$ cat src/rtl/mem_port_arbiter.sv
`default_nettype none
// ============================================================================
// mem_port_arbiter: shares one fixed-latency single-ported memory between the
// fetch (I) and data (D) pipeline stages, data first.
// Revision: 1.0
// ============================================================================
module mem_port_arbiter #(
  parameter int MEM_LAT = 4,
  parameter int ADDR_W  = 16,
  parameter int DATA_W  = 16
) (
  input  logic              clk,
  input  logic              rst_n,
  input  logic              i_req,
  input  logic [ADDR_W-1:0] i_addr,
  output logic              i_rdy,
  output logic [DATA_W-1:0] i_rdata,
  input  logic              d_re,
  input  logic              d_we,
  input  logic [ADDR_W-1:0] d_addr,
  input  logic [DATA_W-1:0] d_wdata,
  output logic              d_rdy,
  output logic [DATA_W-1:0] d_rdata,
  output logic              m_re,
  output logic              m_we,
  output logic [ADDR_W-1:0] m_addr,
  output logic [DATA_W-1:0] m_wdata,
  input  logic [DATA_W-1:0] m_rdata,
  output logic              stall_if,
  output logic              stall_mem
);

  localparam int               CNT_W    = 4;
  localparam logic [CNT_W-1:0] CNT_LOAD = CNT_W'(MEM_LAT - 1);

  typedef enum logic [1:0] {
    IDLE = 2'd0,
    BUSY = 2'd1,
    RESP = 2'd2
  } state_t;

  state_t             state;
  state_t             state_nxt;
  logic [CNT_W-1:0]   cnt;
  logic               owner_d;
  logic               op_we;
  logic [ADDR_W-1:0]  lat_addr;
  logic [DATA_W-1:0]  lat_wdata;
  logic               d_req;
  logic               grant_d;
  logic               grant_i;
  logic               done;
  logic               busy;

  assign d_req = d_re | d_we;
  assign busy  = (state == BUSY);

  always_comb begin
    state_nxt = state;
    grant_d   = 1'b0;
    grant_i   = 1'b0;
    done      = 1'b0;
    case (state)
      IDLE: begin
        // MEM holds the older instruction, so it always wins.
        if (d_req) begin
          grant_d   = 1'b1;
          state_nxt = BUSY;
        end else if (i_req) begin
          grant_i   = 1'b1;
          state_nxt = BUSY;
        end
      end
      BUSY: begin
        if (cnt == '0) begin
          done      = 1'b1;
          state_nxt = RESP;
        end
      end
      RESP:    state_nxt = IDLE;
      default: state_nxt = IDLE;
    endcase
  end

  always_ff @(posedge clk or negedge rst_n) begin
    if (!rst_n) begin
      state <= IDLE;
    end else begin
      state <= state_nxt;
    end
  end

  always_ff @(posedge clk or negedge rst_n) begin
    if (!rst_n) begin
      cnt       <= '0;
      owner_d   <= 1'b0;
      op_we     <= 1'b0;
      lat_addr  <= '0;
      lat_wdata <= '0;
      i_rdata   <= '0;
      d_rdata   <= '0;
    end else begin
      if (grant_d) begin
        owner_d   <= 1'b1;
        op_we     <= d_we;
        lat_addr  <= d_addr;
        lat_wdata <= d_wdata;
        cnt       <= CNT_LOAD;
      end else if (grant_i) begin
        owner_d   <= 1'b0;
        op_we     <= 1'b0;
        lat_addr  <= i_addr;
        lat_wdata <= '0;
        cnt       <= CNT_LOAD;
      end else if (busy && (cnt != '0)) begin
        cnt <= cnt - 1'b1;
      end
      // Writes leave the load-data register untouched.
      if (done && !op_we) begin
        if (owner_d) begin
          d_rdata <= m_rdata;
        end else begin
          i_rdata <= m_rdata;
        end
      end
    end
  end

  assign m_re      = busy & ~op_we;
  assign m_we      = busy & op_we;
  assign m_addr    = busy ? lat_addr  : '0;
  assign m_wdata   = busy ? lat_wdata : '0;

  assign i_rdy     = (state == RESP) & ~owner_d;
  assign d_rdy     = (state == RESP) & owner_d;

  assign stall_if  = i_req & ~i_rdy;
  assign stall_mem = d_req & ~d_rdy;

endmodule
`default_nettype wire

$ cat config.mk
export PLATFORM = ihp-sg13g2
export DESIGN_NAME = mem_port_arbiter
export DESIGN_NICKNAME = d
export VERILOG_FILES = /design/src/rtl/mem_port_arbiter.sv
export SDC_FILE = /design/constraint.sdc
export NUM_CORES = 1
export LEC_CHECK = 0
export BUFFER_PORTS_ARGS = -buffer_cell sg13g2_buf_2
export CAP_MARGIN = 25
export CORE_MARGIN = 20
export CORE_UTILIZATION = 50
export DETAILED_ROUTE_END_ITERATION = 7
export GPL_ROUTABILITY_DRIVEN = 0
export PLACE_DENSITY = 0.88
export SYNTH_ARGS = -nofsm -noshare
export SYNTH_HDL_FRONTEND = slang
export SYNTH_SLANG_ARGS = --single-unit
$ cat constraint.sdc
create_clock -name clk -period 1.67 [get_ports clk]
set_clock_uncertainty 0.15 [all_clocks]
set_input_delay 0.0835 -clock clk [delete_from_list [all_inputs] [get_ports clk]]
set_output_delay 0.0835 -clock clk [all_outputs]
set_load 0.02 [all_outputs]
# Yosys cells after proc, flatten, opt, wreduce, memory -nomap -nowiden

Index checks and enable logic that the tools add are counted.

Magnitude comparators: 0
$add $sub $neg: 1
Multipliers: 0
Equality and inequality tests: 4
Reductions and logical operators: 11
Divide/modulo/power cells: 0
Multiplexer cells: 23
Shift operators: 0
Bitwise operators: 11

Operators by type and width:

| kind                                                | count |
|---|---|
| two-way mux 16 bit                                  | 6 |
| two-way mux 4 bit                                   | 3 |
| two-way mux 1 bit                                   | 10 |
| bitwise AND 1 bit                                   | 6 |
| two-way mux 2 bit                                   | 3 |
| AND reduction 2 bit                                 | 3 |
| logical NOT 4 bit                                   | 1 |
| NOT 1 bit                                           | 4 |
| one-hot mux 2 bit (2 select lines)                  | 1 |
| nonzero test 4 bit                                  | 1 |
| subtractor 4 x 1 -> 4 bit, second input constant    | 1 |
| != test 3 bit, second input constant                | 1 |
| nonzero test 3 bit                                  | 1 |
| equality test 2 x 1 -> 1 bit, second input constant | 1 |
| equality test 2 bit, second input constant          | 1 |
| logical AND 1 bit                                   | 2 |
| logical NOT 2 bit                                   | 1 |
| != test 2 x 1 -> 1 bit, second input constant       | 1 |
| nonzero test 2 bit                                  | 1 |
| logical NOT 1 bit                                   | 1 |
| OR 1 bit                                            | 1 |

Bits in writable memories: 0
Word-level logic and storage cells: 58
Bits of input ports: 69
Output and inout port bits: 70
Memory bits (read-only): 0
Memories kept: 0
Bits in latches: 0
Flip-flop bits (word level): 72

# Longest topological paths before layout

Gate-level depths: netlist (run 1).

Depth after elaboration: 5
Depth in mapped cells: 5
Gate-level depth less buffers: 3

# Worst setup path before layout (run 1)

Ideal clock, no wire load.

Path type: flip-flop to flip-flop
From: register cnt[0]
To: register d_rdata[10]
Arrival: 0.888 ns
Path slack: 0.513 ns
Cell stages (with the launch flop): 6
Clock period less this slack: 1.157 ns
Data required time: 1.401 ns
Cells stage by stage: dfrbpq_1 -> nor4_2 -> nand4_1 -> buf_4 -> buf_16 -> mux2_1

Cells in the longest elaborated chain, start to end: 5

RTL lines:

| what                                 | RTL line | RTL |
|---|---|---|
| start, declared                      | 44       | `logic [CNT_W-1:0] cnt;` |
| start signal, assigned               | 116      | `cnt <= cnt - 1'b1;` |
| logical NOT 4 bit                    | 75       | `if (cnt == '0) begin` |
| two-way mux 1 bit                    | 75       |  |
| two-way mux 1 bit                    | 63       | `case (state)` |
| logical AND 1 bit                    | 119      | `if (done && !op_we) begin` |
| AND reduction 2 bit (no source line) | -        |  |
| end signal, assigned                 | 121      | `d_rdata <= m_rdata;` |
| end, declared                        | 23       | `output logic [DATA_W-1:0] d_rdata,` |

No other way between the ends.
A chain may end at the register's enable or synchronous reset.

# Worst setup path in the final report (run 1)

From: register state[1]
To: register lat_wdata[8]

Cells in the longest elaborated chain, start to end: 3

RTL lines:

| what                                                     | RTL line | RTL |
|---|---|---|
| start, declared                                          | 42       | `state_t state;` |
| start signal, assigned                                   | 89       | `state <= state_nxt;` |
| logical NOT 2 bit *                                      | 63       |  |
| two-way mux 1 bit                                        | 63       |  |
| two-way mux 16 bit or nonzero test 2 bit (tied branches) | -        |  |
| end signal, assigned                                     | 107      | `lat_wdata <= d_wdata;` |
| end, declared                                            | 48       | `logic [DATA_W-1:0] lat_wdata;` |

Every way passes the cells marked *; elsewhere a longest branch is shown, timed or not.

==> impl_metrics.env, run 1 <==
export IMPL_outcome="finished, violations left"
export IMPL_violations="fanout limit"
export IMPL_startpoint="state[1]"
export IMPL_max_clock_path_buffers=2
export IMPL_hpwl_microns=11300
export IMPL_cts_tree="done"
export IMPL_rows=28
export IMPL_drv_fanout=1
export IMPL_yosysUniqueCellTypes=30
export IMPL_first_global_vias=3293
export IMPL_start_util=0.516
export IMPL_io_buffers=138
export IMPL_cpMaxStageDelayCell="dlygate4sd3_1"
export IMPL_drc=0
export IMPL_path_class="flip-flop to flip-flop"
export IMPL_cp_end_kind="flip-flop"
export IMPL_worst_ep_arrival_time_ns=1.65
export IMPL_diodes=0
export IMPL_finish_utilization=0.783
export IMPL_grt_pass1_wl_microns=23600
export IMPL_die_h_microns=149
export IMPL_synth_seq_cells=72
export IMPL_slew_headroom=0.902
export IMPL_timing_rr_start="state[1]"
export IMPL_die_w_microns=149
export IMPL_start_kind="flip-flop"
export IMPL_total_leakage_power_nw=248
export IMPL_dieArea_sq_um=22100
export IMPL_crit_top_cell="dlygate4sd3_1"
export IMPL_ios=139
export IMPL_hold_viol=0
export IMPL_postSynthCellCount=308
export IMPL_setup_tns_ns=0
export IMPL_seq_area_frac_synth=0.598
export IMPL_grt_antenna_before_repair=0
export IMPL_pre_cts_slack_ns=0.257
export IMPL_cp_required_ns=1.73
export IMPL_fin_nets=638
export IMPL_synth_area_sq_um=5900
export IMPL_drt_first_iter_violations=253
export IMPL_fin_crit_sh=0.953
export IMPL_drive_gt1_frac=0.301
export IMPL_overflow=0
export IMPL_area_delta_synth_final_pct=51.8
export IMPL_hold_path_class="primary input to flip-flop"
export IMPL_htreeDepth=4
export IMPL_timing_hold_ws_ns=0.150
export IMPL_cts_made_buffers=17
export IMPL_slew_viol_final=0
export IMPL_grt_max_degree=17
export IMPL_track_usage=0.0982
export IMPL_path_clk_slew_ns=0.03
export IMPL_cap_viol_max_count=0
export IMPL_syn_area_per_cell_sq_um=19.1
export IMPL_wl_per_cell_microns=27.5
export IMPL_clk_latency_ns=0.32
export IMPL_min_delay_start="d_wdata[12]"
export IMPL_max_freq_mhz=628
export IMPL_critical_path_cell_chain="nor2_2 > nand3_1 > dlygate4sd3_1 > o21ai_1 > dlygate4sd3_1"
export IMPL_syn_nets=377
export IMPL_layout_setup_ws_ns=0.0777
export IMPL_whs_path_depth=4
export IMPL_path_max_fanout=6
export IMPL_dpl_cell_count=470
export IMPL_tightest_slew_ns=0.247
export IMPL_reg2reg_depth=5
export IMPL_coreArea_sq_um=11400
export IMPL_final_antenna_net_count=0
export IMPL_critPathMaxStageDelay_ns=0.40
export IMPL_tap_cells=0
export IMPL_nFillCells=414
export IMPL_fin_cells=575
export IMPL_route_vias_total=3268
export IMPL_viasPerCell=5.68
export IMPL_cts_sinks=72
export IMPL_cts_root_buf="buf_4"
export IMPL_period_needed_ns=1.59
export IMPL_ir_drop_uv=9170
export IMPL_synthFlopType="dfrbpq_1"
export IMPL_first_pass_iters=4
export IMPL_wirelength_microns=15800
export IMPL_rsz0062_at_grt="false"
export IMPL_setup_viol=0
export IMPL_p_per_area_nw_per_um2=892
export IMPL_yosysWarnings=1
[worst max-delay path, delay by kind of cell, from the launching register on]
kind                   cells  cell delay, ns
AND/OR/NAND/NOR            2            0.27
AO/OA/AOI/OAI              1            0.04
buffers and inverters      2            0.79
flip-flops                 1            0.22
[cell type report]
type / count / area, sq um / area share
Multi-Input combinational cell: 167 / 1890 / 0.211
Inverter: 51 / 278 / 0.0310
Sequential cell: 72 / 3530 / 0.394
Timing Repair Buffer: 260 / 2820 / 0.315
Clock inverter: 8 / 43.5 / 0.00487
Clock buffer: 17 / 392 / 0.0438
[logic make-up after synthesis]
kind of cell | share of synthesized area
compound gates | 0.0794
buf+inv | 0.0822
flops | 0.598
mux | 0.100
simple gates | 0.140
[state kept, by name, indices dropped and copies added (netlist names)]
register   flops
d_rdata       16
owner_d        1
i_rdata       16
lat_addr      16
op_we          1
state          2
lat_wdata     16
cnt            4
[synthesized netlist by cell type, types with 4 or more instances]
library cell  count  area share
a221oi_1         16       0.039
inv_1            51       0.047
nor3_1           16       0.025
o21ai_1          22       0.034
nor2_1           39       0.048
dfrbpq_1         72        0.60
buf_2             4      0.0062
buf_1            10       0.012
nand3_1          20       0.031
mux2_2            6       0.020
mux2_1           26       0.080
[layer usage]
layer | wire (microns) | global-route usage
Metal2 | 9450 | 0.296
Metal3 | 5280 | 0.114
Metal4 | 1080 | 0.00723
Metal5 | 0 | 0
[layout by cell type (no fill, tap or decap)]
master | netlist | routed
nor2_1 | 39 | 39
nor2b_2 | 1 | 1
or3_2 | 1 | 1
buf_8 | 1 | 16
nor2b_1 | 2 | 2
a21oi_2 | 1 | 1
nand2_1 | 2 | 2
and2_1 | 2 | 2
a21oi_1 | 1 | 1
nor4_2 | 1 | 1
o21ai_1 | 22 | 22
nand4_1 | 2 | 2
nand3_1 | 20 | 20
buf_2 | 4 | 140
or4_2 | 1 | 1
nor2_2 | 2 | 2
nor3_2 | 1 | 1
or2_1 | 2 | 2
buf_1 | 10 | 45
nand2b_2 | 0 | 1
mux2_1 | 26 | 26
mux2_2 | 6 | 6
nor3_1 | 16 | 16
a221oi_1 | 16 | 16
dlygate4sd3_1 | 0 | 74
buf_4 | 2 | 2
inv_1 | 51 | 59
a21o_1 | 1 | 1
dfrbpq_1 | 72 | 72
and3_1 | 1 | 1
[report_power, final]
group | internal (mW) | total (mW) | switching [mW]
Clock | 0.734 | 1.18 | 0.446
Combinational | 1.46 | 3.10 | 1.63
Sequential | 3.44 | 3.70 | 0.262
Total | 5.64 | 7.98 | 2.34
[final timing paths]
check / slack [ns] / to
hold reg to reg: 0.15 / lat_wdata[10]
max in group asynchronous: 0.69 / op_we
hold / removal: 0.15 / lat_wdata[12]
setup reg to reg: 0.08 / lat_wdata[8]
min in group asynchronous: 0.20 / d_rdata[1]
setup / recovery: 0.08 / lat_wdata[8]
[repair_timing]
item                       CTS  global route
hold endpoints to repair    70             0
resized for setup            0             3
setup endpoints to repair    0            21
setup buffers                0             6
hold buffers                74             0
[per-stage QoR]
stage	instance area, sq um	power, mW
floorplan	5900	5.19
global placement	7250	6.18
detailed placement	7250	6.30
CTS	8890	7.89
global route	8950	8.34
finish	8950	7.98
Note: power is estimated with default switching activity, not from simulation.
==> inputs of run 2 (changes only) <==
- ABC_AREA: unset -> 1
- CORE_UTILIZATION: 50 -> 46
- PLACE_DENSITY: 0.88 -> 0.84
- clock period: 1.67 -> 1.4 ns (I/O delays scaled with it)
==> impl_metrics.env, run 2 <==
export IMPL_outcome="finished, violations left"
export IMPL_violations="fanout limit"
export IMPL_crit_family="buffers and inverters"
export IMPL_nFillCells=586
export IMPL_ios=139
export IMPL_layout_common_cells="148 x buf_2, 125 x nand2_1, 70 x dfrbpq_1"
export IMPL_synth_comb_area_leader="simple AND/OR/NAND/NOR gates"
export IMPL_final_antenna_net_count=0
export IMPL_slew_headroom=0.909
export IMPL_hold_path_class="flip-flop to flip-flop"
export IMPL_cp_end_kind="primary output"
export IMPL_syn_nets=494
export IMPL_p_per_area_nw_per_um2=1030
export IMPL_cap_viol_max_count=0
export IMPL_cpMaxStageDelayCell="dfrbpq_2"
export IMPL_cp_required_ns=1.18
export IMPL_cts_sinks=72
export IMPL_htreeDepth=4
export IMPL_grt_pass1_wl_microns=26300
export IMPL_ys_top_cells_by_area="dfrbpq_1 55%, nand2_1 14%, nand3_1 9.7%"
export IMPL_yosysWarnings=1
export IMPL_max_freq_mhz=735
export IMPL_start_util=0.482
export IMPL_synthMuxAreaShare=0
export IMPL_first_global_vias=3769
export IMPL_path_class="flip-flop to primary output"
export IMPL_ir_drop_uv=16400
export IMPL_io_buffers=138
export IMPL_start_kind="flip-flop"
export IMPL_tightest_slew_ns=0.228
export IMPL_synth_simple_area_share=0.334
export IMPL_slew_viol_final=0
export IMPL_tap_cells=0
export IMPL_path_clk_slew_ns=0.03
export IMPL_final_common_cell="buf_2"
export IMPL_total_leakage_power_nw=339
export IMPL_route_vias_total=3778
export IMPL_area_delta_synth_final_pct=45.5
export IMPL_reg2reg_depth=8
export IMPL_seq_area_frac_synth=0.547
export IMPL_clk_latency_ns=0.33
export IMPL_cts_made_buffers=17
export IMPL_drv_fanout=1
export IMPL_fin_cells=683
export IMPL_grt_antenna_before_repair=0
export IMPL_synth_xor_area_share=0.00225
export IMPL_synth_top_area_frac=0.547
export IMPL_critPathMaxStageDelay_ns=0.21
export IMPL_coreArea_sq_um=13400
export IMPL_grt_max_degree=17
export IMPL_rsz0062_at_grt="true"
export IMPL_die_h_microns=158
export IMPL_whs_path_depth=2
export IMPL_viasPerCell=5.53
export IMPL_diodes=0
export IMPL_yosys_top_cells_count="125 x nand2_1, 72 x dfrbpq_1, 69 x nand3_1, 43 x inv_1, 32 x nor2b_1"
export IMPL_setup_viol=0
export IMPL_die_w_microns=158
export IMPL_synthFlopType="dfrbpq_1"
export IMPL_first_pass_iters=4
export IMPL_power_mw=9.63
export IMPL_drc=0
export IMPL_drt_first_iter_violations=236
export IMPL_rows=30
export IMPL_track_usage=0.0926
export IMPL_synth_seq_cells=72
export IMPL_dpl_cell_count=586
export IMPL_dieArea_sq_um=25100
export IMPL_overflow=0
export IMPL_drive_gt1_frac=0.274
export IMPL_synth_area_sq_um=6450
export IMPL_path_max_fanout=8
export IMPL_yosysUniqueCellTypes=21
export IMPL_postSynthCellCount=425
export IMPL_critical_path_cell_chain="inv_4 > nor2_2 > inv_4 > buf_4 > buf_4 > nor2b_1 > buf_2"
export IMPL_period_needed_ns=1.36
export IMPL_cts_root_buf="buf_4"
export IMPL_yosysTopAreaCell="dfrbpq_1"
export IMPL_wl_per_cell_microns=25.2
export IMPL_crit_buf_inv=5
export IMPL_hpwl_microns=12000
export IMPL_fin_crit_sh=0.972
export IMPL_hold_viol=0
export IMPL_fin_nets=746
export IMPL_synth_most_common_cell="nand2_1"
export IMPL_cts_tree="done"
export IMPL_syn_area_per_cell_sq_um=15.2
export IMPL_synth_compound_area_frac=0.0290
export IMPL_max_clock_path_buffers=2
export IMPL_path_depth=7
export IMPL_wirelength_microns=17200
export IMPL_worst_ep_arrival_time_ns=1.14
[run 2: cell types whose count changed after synthesis, moves of 16 or more]
cell / change
nand3_1: +49
nand2_1: +123
nor2b_1: +30
nor2_1: -31
mux2_1: -26
a221oi_1: -16
[run 2: area by class of cell]
| type | count | area (sq um) | area share |
|---|---|---|---|
| flip-flops and latches | 72 | 3530 | 0.376 |
| repair buffers | 257 | 2790 | 0.297 |
| multi-input cells | 283 | 2370 | 0.252 |
| clock buffers | 17 | 392 | 0.0418 |
| inverters | 46 | 265 | 0.0282 |
| clock inverters | 8 | 43.5 | 0.00464 |
[run 2: final timing paths]
kind	startpoint	endpoint	slack [ns]
max	state[0]	m_wdata[15]	0.04
min	i_rdata[3]	i_rdata[3]	0.14
max reg2reg	state[0]	i_rdata[5]	0.13
min reg2reg	i_rdata[3]	i_rdata[3]	0.14
max in group asynchronous	rst_n	lat_addr[0]	0.47
min in group asynchronous	rst_n	lat_addr[3]	0.17
[run 2: cells by family after synthesis]
kind of cell,count (synthesis)
XOR/XNOR,1
buffers and inverters,70
flip-flops,72
AO/OA/AOI/OAI,20
AND/OR/NAND/NOR,262
[run 2: stage by stage]
step                      utilization  setup TNS [ns]  setup slack [ns]  hold slack [ns]  instance area, sq um
after floorplan                     -               0             0.333           0.0170                  6450
after global placement          0.579               0             0.140           0.0979                  7760
final                           0.701               0            0.0386            0.136                  9390
after CTS                       0.697               0           0.00326            0.124                  9330
after global routing            0.701          -0.171           -0.0318            0.124                  9390
after detailed placement        0.579               0             0.106           0.0992                  7760
[run 2: timing repair]
| action | CTS | global route |
|---|---|---|
| setup buffers | 1 | 3 |
| hold endpoints to repair | 77 | 0 |
| pin swaps | 1 | 1 |
| gates resized for setup | 6 | 9 |
| setup endpoints to repair | 32 | 25 |
| hold buffers | 68 | 0 |
[run 2: report_power, final]
| group | total [mW] | internal, mW | switching, mW |
|---|---|---|---|
| sequential | 4.56 | 4.18 | 0.375 |
| combinational | 3.63 | 1.50 | 2.12 |
| clock | 1.44 | 0.877 | 0.562 |
[run 2: worst min-delay path, stage by stage (launching register included)]
cell and delay (ns):
dfrbpq_1 0.18, nand2_1 0.04, nand2_1 0.04
[run 2: metal layers]
| metal | vias to the layer above | wire length (microns) | track usage |
|---|---|---|---|
| Metal1 | 1891 | - | - |
| Metal2 | 1728 | 8860 | 0.234 |
| Metal3 | 157 | 7310 | 0.139 |
| Metal4 | 2 | 1040 | 0.00950 |
| Metal5 | - | 3 | 0 |
==> inputs of run 3 (changes only) <==
- ABC_AREA: 1 -> unset
- CAP_MARGIN: 25 -> unset
- CORE_UTILIZATION: 46 -> 45
==> impl_metrics.env, run 3 (same netlist as run 1, synthesis figures left out) <==
export IMPL_p_per_area_nw_per_um2=1040
export IMPL_grt_max_degree=17
export IMPL_wl_per_cell_microns=28.2
export IMPL_wirelength_microns=16000
export IMPL_grt_antenna_before_repair=0
export IMPL_final_common_cell="buf_2"
export IMPL_whs_endpoint="lat_wdata[6]"
export IMPL_path_max_fanout=8
export IMPL_fin_crit_sh=0.958
export IMPL_rows=29
export IMPL_overflow=0
export IMPL_max_clock_path_buffers=2
export IMPL_multiInputGateArea_sq_um=1910
export IMPL_cp_end_kind="primary output"
export IMPL_coreArea_sq_um=12500
export IMPL_tightest_slew_ns=0.238
export IMPL_layout_common_cells="149 x buf_2, 71 x dfrbpq_1, 70 x dlygate4sd3_1"
export IMPL_cts_tree="done"
export IMPL_worst_ep_arrival_time_ns=1.12
export IMPL_pre_cts_slack_ns=0.0929
export IMPL_io_buffers=138
export IMPL_cap_viol_max_count=0
export IMPL_max_freq_mhz=745
export IMPL_cts_sinks=72
export IMPL_reg2reg_to="lat_wdata[9]"
export IMPL_diodes=0
export IMPL_die_h_microns=154
export IMPL_die_w_microns=154
export IMPL_route_vias_total=3191
export IMPL_dieArea_sq_um=23900
export IMPL_hold_viol=0
export IMPL_viasPerCell=5.61
export IMPL_nFillCells=534
export IMPL_reg2reg_depth=4
export IMPL_dpl_cell_count=469
export IMPL_cts_made_buffers=17
export IMPL_first_pass_iters=5
export IMPL_power_mw=9.28
export IMPL_slew_headroom=0.905
export IMPL_cp_required_ns=1.18
export IMPL_rsz0062_at_grt="true"
export IMPL_tap_cells=0
export IMPL_setup_tns_ns=0
export IMPL_start_util=0.471
export IMPL_drt_first_iter_violations=138
export IMPL_hpwl_microns=11000
export IMPL_outcome="finished, violations left"
export IMPL_first_global_vias=3196
export IMPL_total_leakage_power_nw=309
export IMPL_setup_viol=0
export IMPL_drive_gt1_frac=0.336
export IMPL_min_delay_start="d_wdata[6]"
export IMPL_start_kind="flip-flop"
export IMPL_track_usage=0.0908
export IMPL_area_delta_synth_final_pct=51.7
export IMPL_final_antenna_net_count=0
export IMPL_fin_nets=632
export IMPL_timing_rr_start="state[0]"
export IMPL_path_clk_slew_ns=0.03
export IMPL_violations="fanout limit"
export IMPL_grt_pass1_wl_microns=23700
export IMPL_whs_path_depth=4
export IMPL_layout_setup_ws_ns=0.0581
export IMPL_ios=139
export IMPL_hold_path_class="primary input to flip-flop"
export IMPL_drv_fanout=1
export IMPL_drc=0
export IMPL_path_class="flip-flop to primary output"
export IMPL_register_area_sq_um=3530
export IMPL_ir_drop_uv=13000
export IMPL_period_needed_ns=1.34
export IMPL_cts_root_buf="buf_4"
export IMPL_slew_viol_final=0
export IMPL_htreeDepth=4
export IMPL_fin_cells=569
export IMPL_rrSetupSlack_ns=0.07
export IMPL_clk_latency_ns=0.33
-- run 3: layout make-up --
| class | count | share of cell area |
|---|---|---|
| timing repair buffer | 254 | 0.313 |
| sequential | 72 | 0.394 |
| clock inverter | 8 | 0.00487 |
| multi-input combinational | 167 | 0.213 |
| clock buffer | 17 | 0.0438 |
| inverter | 51 | 0.0310 |
-- run 3: metal layers --
layer / routed length (microns) / share of wire / GRT usage / up-vias
Metal3: 6010 / 0.37 / 0.120 / 103
Metal5: 2 / 0.00012 / 0 / -
Metal4: 557 / 0.035 / 0.00309 / 2
Metal2: 9460 / 0.59 / 0.258 / 1475
Metal1: - / - / - / 1611
-- run 3: worst max path at each step --
stage / cells past startpoint / start / slack [ns] / end
floorplan: 5 / cnt[0] / 0.24 / d_rdata[10]
global placement: 4 / cnt[0] / 0.16 / d_rdata[12]
detailed placement: 4 / cnt[0] / 0.09 / d_rdata[14]
CTS: 5 / state[1] / -0.007 / m_addr[13]
global route: 5 / state[1] / -0.03 / m_wdata[12]
finish: 5 / state[1] / 0.06 / m_addr[5]
-- run 3: repair_timing --
item,CTS,global route
pin swaps,0,1
hold endpoints to repair,79,0
endpoints found under the setup margin,24,27
hold buffers,70,0
setup buffers,1,4
gates resized for setup,3,13
-- run 3: through the flow --
step / util / hold slack [ns] / area, sq um
2_1_floorplan: - / 0.0156 / 5900
5_1_grt: 0.714 / 0.118 / 8950
6_report: 0.714 / 0.134 / 8950
3_5_place_dp: 0.581 / 0.0870 / 7270
3_3_place_gp: 0.581 / 0.0868 / 7270
4_1_cts: 0.708 / 0.116 / 8870
-- run 3: where the power goes --
group	switching [mW]	internal, mW
registers	0.294	4.11
logic	1.94	1.51
clock network	0.552	0.877
-- run 3: worst max-delay path, cell delays in order (launching register included) --
cell and delay (ns):
dfrbpq_2 0.20, nand2b_2 0.15, buf_8 0.11, buf_2 0.12, nor2_1 0.09, buf_2 0.12
